File: config.mk
export PLATFORM = asap7
export DESIGN_NAME = l2_line_adapter
export DESIGN_NICKNAME = d
export VERILOG_FILES = /design/src/rtl/l2_line_adapter.sv
export SDC_FILE = /design/constraint.sdc
export NUM_CORES = 1
export LEC_CHECK = 0
export BUFFER_PORTS_ARGS = -buffer_cell BUFx3_ASAP7_75t_R
export CORE_AREA = 1 1 23.3 23.5
export CORNER = BC
export DETAILED_ROUTE_END_ITERATION = 10
export DIE_AREA = 0 0 24.3 24.5
export PLACE_DENSITY = 0.84
export SLEW_MARGIN = 20
export SYNTH_ARGS = -nofsm -noshare
export SYNTH_HDL_FRONTEND = slang
export SYNTH_SLANG_ARGS = --single-unit
export TNS_END_PERCENT = 10
File: constraint.sdc
# times in ps, capacitances in fF
create_clock -name clk -period 295 [get_ports clk]
set_input_delay 14.75 -clock clk [delete_from_list [all_inputs] [get_ports clk]]
set_output_delay 14.75 -clock clk [all_outputs]
set_load 5 [all_outputs]
File: src/rtl/l2_line_adapter.sv
// l2_line_adapter: converts one 256-bit L2 line request into a four-beat
// 64-bit memory burst, read or write. Beat k carries line bits
// [64k+63:64k], and beat 0 goes first.
module l2_line_adapter (
  input  logic         clk,
  input  logic         rst,
  input  logic [31:0]  address_i,
  input  logic         read_i,
  input  logic         write_i,
  input  logic [255:0] line_i,
  output logic [255:0] line_o,
  output logic         resp_o,
  output logic [31:0]  address_o,
  output logic         read_o,
  output logic         write_o,
  output logic [63:0]  burst_o,
  input  logic [63:0]  burst_i,
  input  logic         resp_i
);

  typedef enum logic [1:0] {
    IDLE  = 2'd0,
    READ  = 2'd1,
    WRITE = 2'd2,
    DONE  = 2'd3
  } state_t;

  state_t       state_reg;
  logic [1:0]   cnt_reg;
  logic [31:0]  addr_q;
  logic [255:0] buf_q;

  // Beat offset into the line buffer: cnt * 64.
  logic [7:0]   beat_base;
  logic [63:0]  beat_word [4];

  assign beat_base = {cnt_reg, 6'b0};

  // Split the line buffer into its four beat words. This drives the write
  // data mux.
  for (genvar gi = 0; gi < 4; gi++) begin : g_beat
    assign beat_word[gi] = buf_q[64*gi +: 64];
  end

  // Burst sequencer. It latches the request on acceptance, counts beats on
  // resp_i, and flags completion for one cycle in DONE.
  always_ff @(posedge clk or negedge rst) begin
    if (!rst) begin
      state_reg <= IDLE;
      cnt_reg   <= 2'd0;
      addr_q    <= 32'd0;
      buf_q     <= 256'd0;
    end else begin
      case (state_reg)
        IDLE: begin
          // A writeback takes priority over a read. The L2 expects its
          // dirty victim to leave before the refill arrives.
          if (write_i) begin
            state_reg <= WRITE;
            addr_q    <= address_i & 32'hFFFF_FFE0;
            buf_q     <= line_i;
            cnt_reg   <= 2'd0;
          end else if (read_i) begin
            state_reg <= READ;
            addr_q    <= address_i & 32'hFFFF_FFE0;
            cnt_reg   <= 2'd0;
          end
        end
        READ: begin
          if (resp_i) begin
            buf_q[beat_base +: 64] <= burst_i;
            cnt_reg                <= cnt_reg + 2'd1;
            if (cnt_reg == 2'd3) begin
              state_reg <= DONE;
            end
          end
        end
        WRITE: begin
          if (resp_i) begin
            cnt_reg <= cnt_reg + 2'd1;
            if (cnt_reg == 2'd3) begin
              state_reg <= DONE;
            end
          end
        end
        DONE: begin
          state_reg <= IDLE;
        end
        default: begin
          state_reg <= IDLE;
        end
      endcase
    end
  end

  // Memory-side strobes and the completion pulse are decoded directly from
  // the state register, so they change on the same edge as the state.
  assign read_o    = (state_reg == READ);
  assign write_o   = (state_reg == WRITE);
  assign resp_o    = (state_reg == DONE);
  assign address_o = addr_q;
  assign line_o    = buf_q;
  assign burst_o   = write_o ? beat_word[cnt_reg] : 64'd0;

endmodule

==> metrics.md, run 1 <==
| Metric | Value |
|---|---|
| Vias | `roughly 33000` |
| Hold EP | `address_o[24]` |
| Critical path data required time | `about 280 ps` |
| Cell taking the most area after synthesis | `DFFASRHQNx1` |
| Floorplan core area | `~500 µm²` |
| Cts bufs inserted | `16` |
| Hold Crit Class | `in -> reg` |
| Dpl cell area | `317.8 µm²` |
| Most frequent cells after synthesis | `INVx1, DFFASRHQNx1, OA21x2, AO221x1, BUFx2` |
| Mapped Area | `~240 µm²` |
| Min Hold Slack | `-6.336 ps` |
| Die Width | `roughly 24 µm` |
| Worst hold stages | `5` |
| Post-DR wirelength/cell | `3.298 µm` |
| Max Clock Skew | `around 7.8 ps` |
| # fillers | `~1300` |
| Clock share of power | `8.5%` |
| CP Launch Type | `flip-flop` |
| Area Overhead vs Synth | `68.89%` |
| Final setup violation count | `18` |
| Asr flop ratio synth | `100.0%` |
| Worst slew pin tran | `254.4 ps` |
| Total Power | `roughly 14 mW` |
| Net Sw Power | `~6.2 mW` |
| Worst-path clk slew | `approximately 26 ps` |
| Syn Inst Count | `around 1700` |
| Port Buffer Count | `around 700` |
| GR Overflow Total | `0` |
| Failing checks | `hold timing, setup timing` |
| Max IR drop VDD | `between 0.01 and 0.015 V` |
| Number of flip-flops in the largest register | `between 200 and 300` |
| Cell with the most instances after synthesis | `INVx1` |
| Via-per-instance ratio | `slightly above 8` |
| Pre-CTS setup slack | `between 50 and 60 ps` |
| Die Ht | `approximately 25 µm` |
| Crit end category | `output pin` |
| CTS tree | `built` |
| Drt first pass iters | `6` |
| FF-to-FF setup slack | `~16 ps` |
| RSZ-0062 raised after global routing | `yes` |
| Rows | `just over 80` |
| Final ANT Viol Nets | `0` |
| Prevailing post-synth register cell | `DFFASRHQNx1` |
| Starting Density | `between 40% and 50%` |
| Critical path class | `reg -> out` |
| Max-cap violations | `0` |
| Worst-Skew Late Latency | `about 68 ps` |
| Final instance area | `approximately 410 µm²` |
| PD cells | `33320 nW/µm²` |
| Max Clock Freq | `approximately 3200 MHz` |
| Number of remaining DRC errors | `0` |
| Top-level I/O count | `712` |
| RePlAce Congestion | `between 0.6 and 0.7` |
| Final period util | `106.3%` |
| CP Data Arrival Time | `around 300 ps` |
| Total global routing track utilization | `19.53%` |
| Sw Ratio | `between 40% and 50%` |
| Top cells by area, synth | `DFFASRHQNx1, AO221x1, OA21x2` |
| #FFs+latches synth | `between 200 and 300` |
| Largest net degree at the start of global routing | `approximately 70` |
| Seq/Total Area, Yosys | `between 40% and 50%` |
| # H-tree levels | `1` |
| CTS Buffer Depth | `3` |
| NumNets Final | `4158` |
| Unique masters post-synth | `28` |
| Root buffer cell | `BUFx8` |
| Ys Warns | `1` |
| Slew margin rel. | `just over 20%` |
| Mapped Avg Cell Area | `approximately 0.15 µm²` |
| DRT iter0 DRCs | `between 1000 and 1500` |
| Post-layout min period | `313.6 ps` |
| RR Endpoint | `line_o[154]` |
| Internal power | `between 7 and 8 mW` |
| Vias in the first global route | `around 24000` |
| DP HPWL | `roughly 6.5 mm` |
| Non-filler cells, final | `approximately 4000` |
| RR Startpoint | `state_reg[1]` |
| Antenna Cells | `0` |
| Status | `finished, violations left` |
| Drt total wl | `13.11 mm` |
| Crit Path Max Fanout | `39` |
| TritonCTS Sinks | `around 290` |
| Fin. Hold Viols | `14` |
| Die Area | `between 500 and 600 µm²` |
| Leak pwr | `229.8 nW` |
| Global-route wire length before repair | `14.37 mm` |
| Yosys top cell area share | `between 40% and 50%` |
| Worst setup margin | `-18.64 ps` |
| Seq pwr share | `approximately 23%` |
| Slew Limit Fails | `0` |
| Source of the worst hold timing path | `address_i[24]` |
| Reg2Reg Depth | `7` |
| Inst Count DP | `between 2000 and 3000` |
| Comb power frac | `between 60% and 70%` |
| Share of post-route cells with drive strength above 1 | `about 63%` |
[through the flow]
| step | TNS, ps | utilization [%] |
|---|---|---|
| after CTS | 0 | 73.20 |
| after floorplan | 0 | - |
| after global routing | -133.1 | 82.96 |
| after global placement | 0 | 63.75 |
| final | -143.5 | 82.96 |
| after detailed placement | 0 | 63.75 |
[worst max path at each step]
| stage | start | end | slack [ps] |
|---|---|---|---|
| 2_1_floorplan | state_reg[0] | line_o[132] | 99 |
| 3_3_place_gp | cnt_reg[1] | burst_o[28] | 56 |
| 3_5_place_dp | cnt_reg[1] | burst_o[28] | 56 |
| 4_1_cts | cnt_reg[0] | burst_o[11] | 0.5 |
| 5_1_grt | cnt_reg[0] | burst_o[30] | -15 |
| 6_report | cnt_reg[0] | burst_o[30] | -19 |
[area by class of cell]
type / count / area [µm²] / area share (%)
tie: 292 / 12.77 / 3.088
clock inverter: 5 / 0.4082 / 0.09870
multi-input combinational: 926 / 109.7 / 26.53
sequential: 287 / 108.8 / 26.30
clock buffer: 22 / 6.182 / 1.495
timing repair buffer: 1988 / 158.1 / 38.24
tap: 166 / 4.841 / 1.170
inverter: 290 / 12.74 / 3.081
[cells by family after synthesis]
logic type / after synthesis / synth area share (%)
compound gates: 750 / 38.39
buf+inv: 463 / 10.77
simple gates: 176 / 6.376
flops: 287 / 44.42
other cells: 2 / 0.03572
[layer usage]
metal | wire, µm | GRT usage (%)
M2 | 2682 | 39.46
M3 | 6251 | 40.35
M4 | 2861 | 8.964
M5 | 1270 | 7.204
M6 | 31 | 0.1572
M7 | 13 | 0.1044
[power by group through the flow]
stage,Sequential (mW),Clock (mW),Combinational (mW)
2_1_floorplan,3.08,0,5.28
3_3_place_gp,3.13,0,7.57
3_5_place_dp,3.15,0,7.61
4_1_cts,3.12,1.13,8.25
5_1_grt,3.21,1.18,9.50
6_report,3.20,1.17,9.41
[what timing repair did]
item,4_1_cts,5_1_grt
endpoints found under the hold margin,350,264
gates resized for setup,3,6
setup buffers,0,2
hold buffers,555,663
endpoints found under the setup margin,64,64
[cell usage in the layout (no fill, tap or decap), types with 3 or more instances in the layout]
cell type	synthesis	layout
BUFx2	140	1218
BUFx3	21	738
INVx1	288	287
DFFASRHQNx1	287	287
TIEHIx1	1	287
OA21x2	262	262
AO221x1	192	192
NAND2x1	128	128
OA211x2	128	128
AOI221x1	65	65
AOI21x1	65	65
AO21x1	32	32
NOR2x1	29	29
BUFx6f	7	26
BUFx16f	0	14
AND3x1	6	5
TIELOx1	1	5
BUFx12	0	5
AND2x2	5	4
INVx3	1	3
OAI21x1	3	3
BUFx8	0	3
INVx4	0	3
BUFx4f	5	3
[worst max-delay path, stage by stage, from the launching register on]
cell         delay [ps]
DFFASRHQNx1          50
BUFx6f               27
BUFx6f               33
NAND2x1              25
OA211x2              23
OA21x2               16
BUFx3                16
No activity file was read; power rests on OpenSTA's default activity.
==> inputs of run 2 (changes only) <==
Settings changed: CORE_AREA 1 1 23.3 23.5 to 1 1 23.1 23.3, DIE_AREA 0 0 24.3 24.5 to 0 0 24.1 24.3, PLACE_DENSITY 0.84 to 0.85.
==> run 2 against run 1 <==
Against the previous run:
- the flow still finishes with violations (hold timing, setup timing)
- cell count rose by 0.38%
- critical path depth increased by 5
- sequential power about the same
- combinational power up 3.5%
- cell area rose by 1.2%
- clock-buffer cell count rose by 2
- flip-flop and latch count unchanged
- first-iteration DRC count increased by 18%
- worst hold slack got worse by 3.9 ps
- largest cell class unchanged
==> metrics.md, run 2 (same netlist as run 1, synthesis figures left out) <==
| Metric | Value |
|---|---|
| Status | `finished, violations left` |
| Failing checks | `hold timing, setup timing` |
| Floorplan core area | `487.8 µm² (-2.2%)` |
| Critical path data required time | `346 ps (+66 ps)` |
| Die Ht | `24.30 µm (-0.82%)` |
| Post-layout min period | `335.8 ps (+22.13 ps)` |
| Grt M4 use | `9.331% (+0.37 points)` |
| Worst slew pin tran | `202.1 ps (-52.25 ps)` |
| Antenna Cells | `0 (unchanged)` |
| Die Width | `24.10 µm (-0.82%)` |
| Post-DR wirelength/cell | `3.443 µm (+4.4%)` |
| Starting Density | `50.21% (+1.1 points)` |
| Crit Path Max Fanout | `30 (-23%)` |
| RePlAce Congestion | `0.6063 (-4.9%)` |
| Port Buffer Count | `701 (unchanged)` |
| # fillers | `1206 (-9.3%)` |
| Fin. Hold Viols | `23 (+9)` |
| NumNets Final | `4174 (+0.38%)` |
| Non-filler cells, final | `3991 (+0.38%)` |
| Clock share of power | `8.2% (-0.3 points)` |
| Final instance area | `418.7 µm² (+1.2%)` |
| Hold Crit Class | `in -> reg` |
| Via-per-instance ratio | `8.404 (+2.5%)` |
| Cts bufs inserted | `17 (+1)` |
| # H-tree levels | `1 (unchanged)` |
| Vias | `33540 (+2.9%)` |
| Rows | `82 (-1.2%)` |
| Slew Limit Fails | `0 (unchanged)` |
| Final ANT Viol Nets | `0 (unchanged)` |
| PD cells | `33750 nW/µm² (+1.3%)` |
| Layer with the highest usage | `M2` |
| CTS tree | `built` |
| Max Clock Skew | `5.556 ps (-2.290 ps)` |
| Slew margin rel. | `36.84% (+16 points)` |
| Max IR drop VDD | `0.02651 V (+80%)` |
| CP Data Arrival Time | `387 ps (+88 ps)` |
| Final period util | `113.8% (+7.5 points)` |
| Dpl cell area | `317.5 µm² (-0.11%)` |
| RSZ-0062 raised after global routing | `yes` |
| Drt total wl | `13.74 mm (+4.8%)` |
| Seq pwr share | `22.9% (-0.3 points)` |
| Largest net degree at the start of global routing | `145 (+110%)` |
| Drt first pass iters | `5 (-1)` |
| Internal power | `7.748 mW (+2.2%)` |
| Worst-Skew Late Latency | `67 ps (about the same)` |
| TritonCTS Sinks | `287 (unchanged)` |
| GR Overflow Total | `0 (unchanged)` |
| Max Clock Freq | `2978 MHz (-6.6%)` |
| Sw Ratio | `45.17% (+0.22 points)` |
| M3 usage | `40.68% (+0.33 points)` |
| DP HPWL | `6.303 mm (-2.9%)` |
| Critical path class | `reg -> reg` |
| Net Sw Power | `6.384 mW (+3.1%)` |
| Most frequent cells in the layout | `BUFx2, BUFx3, INVx1, DFFASRHQNx1, TIEHIx1` |
| Leak pwr | `235.9 nW (+2.6%)` |
| Crit end category | `flip-flop` |
| Number of remaining DRC errors | `0 (unchanged)` |
| Worst-path clk slew | `15 ps (-11 ps)` |
| FF-to-FF setup slack | `-41 ps (-57 ps)` |
| CTS Buffer Depth | `3 (unchanged)` |
| Global-route wire length before repair | `14.41 mm (+0.22%)` |
| Root buffer cell | `BUFx8` |
| Number of flip-flops in the largest register | `256 (unchanged)` |
| Area Overhead vs Synth | `70.96%` |
| Share of post-route cells with drive strength above 1 | `63.99% (+0.53 points)` |
| Top-level I/O count | `712 (unchanged)` |
| Total global routing track utilization | `19.79% (+0.26 points)` |
| DRT iter0 DRCs | `1429 (+18%)` |
| Die Area | `585.6 µm² (-1.6%)` |
| CP Launch Type | `flip-flop` |
| Inst Count DP | `2721 (-0.29%)` |
| Comb power frac | `68.9% (+0.6 points)` |
| Min Hold Slack | `-10.27 ps (-3.934 ps)` |
| Worst setup margin | `-40.77 ps (-22.13 ps)` |
| Most common cell after layout, fill and taps aside | `BUFx2` |
| Final setup violation count | `60 (+42)` |
| Vias in the first global route | `24000 (-1.9%)` |
| Max-cap violations | `0 (unchanged)` |
| GR Util M2 | `40.79% (+1.3 points)` |
## run 2: metal layers
layer | vias up | wire (µm) | share of wire [%]
M4 | 1410 | 3165 | 23
M1 | 9973 | - | -
M2 | 15960 | 2809 | 20
M6 | 9 | 19 | 0.14
M3 | 6150 | 6395 | 47
M7 | - | 16 | 0.12
M5 | 35 | 1336 | 9.7
## run 2: area by class of cell
cell class | instances | area (µm²) | area share (%)
inverters | 290 | 12.74 | 3.044
flip-flops and latches | 287 | 108.8 | 25.99
tie cells | 292 | 12.77 | 3.051
clock buffers | 24 | 5.992 | 1.431
multi-input cells | 926 | 110.5 | 26.40
well taps | 164 | 4.782 | 1.142
repair buffers | 2003 | 162.5 | 38.81
clock inverters | 5 | 0.5686 | 0.1358
## run 2: repair_timing
item                                   4_1_cts  5_1_grt
setup buffers                                2       10
gates cloned                                 0        8
pin swaps                                    0       26
endpoints found under the hold margin      356      263
resized for setup                            1       22
setup endpoints to repair                   35      116
hold buffers                               552      666
## run 2: power groups by stage
stage	clock [mW]	combinational, mW	sequential (mW)
2_1_floorplan	0	5.28	3.08
3_3_place_gp	0	7.56	3.13
3_5_place_dp	0	7.60	3.15
4_1_cts	1.12	8.26	3.12
5_1_grt	1.17	9.81	3.23
6_report	1.16	9.74	3.23
## run 2: critical path, cell delays in order, from the launching register on
cell and delay [ps]:
DFFASRHQNx1 58, BUFx6f 22, BUFx3 16, AND2x2 22, OAI21x1 29, BUFx3 21
BUFx10 18, BUFx12f 27, AOI221x1 16, BUFx2 24, AOI21x1 10, BUFx2 15
## run 2: path summary, 6_finish.rpt
path,end,startpoint,cells after the start
worst max-delay path,line_o[70],state_reg[0],11
worst min-delay path,line_o[78],burst_i[14],5
worst max register to register,line_o[70],state_reg[0],11
worst min register to register,line_o[118],line_o[118],2
max in group asynchronous,line_o[121],rst,7
min in group asynchronous,line_o[160],rst,5
## run 2: stage by stage
step	setup TNS, ps	utilization (%)	power (mW)	worst slack (ps)
5_1_grt	-1219	85.83	14.22	-37.15
6_report	-781.8	85.83	14.13	-40.77
2_1_floorplan	0	-	8.362	98.51
3_5_place_dp	0	65.09	10.76	42.25
3_3_place_gp	0	65.09	10.69	45.57
4_1_cts	0	74.73	12.49	2.785
==> inputs of run 3 (changes only) <==
==> constraint.sdc (replaced) <==
# times in ps, capacitances in fF
create_clock -name clk -period 295 [get_ports clk]
set_input_delay 59 -clock clk [delete_from_list [all_inputs] [get_ports clk]]
set_output_delay 59 -clock clk [all_outputs]
set_load 5 [all_outputs]
==> run 3 against run 2 <==
Against the previous run:
- the run still ends with hold timing, setup timing unresolved
- worst setup slack improved by 17 ps
- register-to-register slack improved by 22 ps
- die area did not move
- clock-buffer cell count is the same
- critical endpoint is now burst_o[46]
- largest power group unchanged
==> metrics.md, run 3 (same netlist as run 1, synthesis figures left out) <==
| Metric | Value |
|---|---|
| Status | `finished, violations left` |
| Failing checks | `hold timing, setup timing` |
| Layer with the highest usage | `M2` |
| Root buffer cell | `BUFx8` |
| Global-route wire length before repair | `12.52 mm (-13%)` |
| Rows | `82 (unchanged)` |
| Worst slew pin tran | `197.9 ps (-4.249 ps)` |
| Largest net degree at the start of global routing | `90 (-38%)` |
| Max Clock Freq | `3140 MHz (+5.4%)` |
| M3 usage | `33.60% (-7.1 points)` |
| Max-cap violations | `0 (unchanged)` |
| Number of remaining DRC errors | `0 (unchanged)` |
| CP Launch Type | `flip-flop` |
| Floorplan core area | `487.8 µm² (unchanged)` |
| Grt M4 use | `7.824% (-1.5 points)` |
| RSZ-0062 raised after global routing | `yes` |
| TritonCTS Sinks | `287 (unchanged)` |
| Cell Chain, Critical Path | `BUFx3 -> BUFx12f -> BUFx12f -> NAND2x1 -> OA211x2 -> OA21x2 -> BUFx3` |
| Worst-path clk slew | `21 ps (+6 ps)` |
| Final setup violation count | `63 (+5.0%)` |
| Final ANT Viol Nets | `0 (unchanged)` |
| Worst-Skew Late Latency | `67 ps (about the same)` |
| Antenna Cells | `0 (unchanged)` |
| Critical path data required time | `236 ps (-110 ps)` |
| Post-layout min period | `318.4 ps (-17.33 ps)` |
| Leak pwr | `172.3 nW (-27%)` |
| Top-level I/O count | `712 (unchanged)` |
| Via-per-instance ratio | `8.373 (-0.37%)` |
| Die Area | `585.6 µm² (unchanged)` |
| Crit end category | `output pin` |
| TNS Setup | `-586.3 ps (+195.4 ps)` |
| Fin. Hold Viols | `1 (-96%)` |
| Final period util | `107.9% (-5.9 points)` |
| Share of post-route cells with drive strength above 1 | `47.50% (-16 points)` |
| Max IR drop VDD | `0.02362 V (-11%)` |
| Die Ht | `24.30 µm (unchanged)` |
| Slowest CP cell | `DFFASRHQNx1` |
| Slowest stage delay, CP | `46 ps (-12 ps)` |
| Hold Crit Class | `in -> reg` |
| Register area | `108.8 µm² (unchanged)` |
| CTS tree | `built` |
| Most frequent cells in the layout | `BUFx3, DFFASRHQNx1, TIEHIx1` |
| Port Buffer Count | `701 (unchanged)` |
| Critical path class | `reg -> out` |
| Total global routing track utilization | `17.18% (-2.6 points)` |
| Multi-input combinational cell area | `110.0 µm² (-0.47%)` |
| DRT iter0 DRCs | `1017 (-29%)` |
| # H-tree levels | `1 (unchanged)` |
| Die Width | `24.10 µm (unchanged)` |
| RePlAce Congestion | `0.6208 (+2.4%)` |
| # fillers | `2242 (+86%)` |
| GR Util M2 | `37.86% (-2.9 points)` |
| DP HPWL | `6.271 mm (-0.52%)` |
| Most common cell after layout, fill and taps aside | `BUFx3` |
| Drt first pass iters | `5 (unchanged)` |
| GR Overflow Total | `0 (unchanged)` |
| Min Hold Slack | `-0.5734 ps (+9.696 ps)` |
| NumNets Final | `2988 (-28%)` |
| Cts bufs inserted | `17 (unchanged)` |
| Slew margin rel. | `38.16% (+1.3 points)` |
| CTS Buffer Depth | `3 (unchanged)` |
| Worst path top cell family by delay | `buffers and inverters` |
| Slew Limit Fails | `0 (unchanged)` |
| WP buf/inv | `4 (-3)` |
| Dpl cell area | `317.8 µm² (+0.11%)` |
| Worst setup margin | `-23.44 ps (+17.33 ps)` |
| Area Overhead vs Synth | `36.37%` |
| CP Data Arrival Time | `259 ps (-128 ps)` |
| Max Clock Skew | `6.154 ps (+0.5975 ps)` |
| Pre-CTS setup slack | `38.43 ps (-3.820 ps)` |
| Number of flip-flops in the largest register | `256 (unchanged)` |
| Final instance area | `334.0 µm² (-20%)` |
| Drt total wl | `8.841 mm (-36%)` |
| Starting Density | `50.21% (unchanged)` |
| PD cells | `37190 nW/µm² (+10%)` |
| Post-DR wirelength/cell | `3.153 µm (-8.4%)` |
| Vias | `23480 (-30%)` |
| Crit Path Max Fanout | `34 (+13%)` |
| Vias in the first global route | `20520 (-15%)` |
run 3: changes by cell type in the layout (fill, tap and decap cells not counted), sizes merged:
cell and delta:
BUF -1186, INV -2, CKINVDC +1
run 3: metal layers:
layer | wire (µm) | part of all wire [%]
M3 | 4044 | 46
M7 | 0 | 0
M4 | 1887 | 21
M5 | 565 | 6.4
M6 | 7 | 0.079
M2 | 2335 | 26
run 3: area by class of cell:
type,count,share of cell area (%)
timing repair buffer,817,23.39
sequential,287,32.58
tie,292,3.824
multi-input combinational,926,32.94
clock buffer,24,1.825
clock inverter,4,0.1877
inverter,290,3.829
tap,164,1.432
run 3: worst reg2reg max path, delay by kind of cell, from the launching register on:
family / cells / stage delay [ps]
AO/OA/AOI/OAI: 3 / 143
buffers and inverters: 5 / 90
flip-flops: 1 / 46
AND/OR/NAND/NOR: 1 / 15
run 3: power by group:
| part | internal [mW] | switching [mW] |
|---|---|---|
| combinational | 3.76 | 4.42 |
| clock | 0.584 | 0.545 |
| sequential | 2.62 | 0.494 |
run 3: final timing paths:
check | start | cells past startpoint | end | slack, ps
setup / recovery | cnt_reg[0] | 7 | burst_o[46] | -23
hold / removal | line_i[105] | 3 | line_o[105] | -0.6
setup reg to reg | cnt_reg[0] | 9 | line_o[78] | -18
hold reg to reg | line_o[126] | 1 | line_o[126] | 39
max in group asynchronous | rst | 3 | line_o[74] | 202
min in group asynchronous | rst | 2 | line_o[171] | 0.2
run 3: metrics by stage:
step           hold WS, ps  std cells  utilization [%]  power [mW]
6_report           -0.5734       2804            68.47       12.42
5_1_grt           0.008431       2804            68.47       12.69
4_1_cts             0.1507       2776            67.24       12.01
3_5_place_dp         39.31       2719            65.16       10.76
3_3_place_gp         39.13       2719            65.16       10.70
2_1_floorplan        38.11       1968                -       8.362
run 3: what timing repair did:
item | in CTS | in global routing
hold buffers | 18 | 16
pin swaps | 1 | 18
endpoints found under the setup margin | 65 | 93
endpoints found under the hold margin | 44 | 16
cloned | 4 | 6
setup buffers | 7 | 6
gates resized for setup | 32 | 92
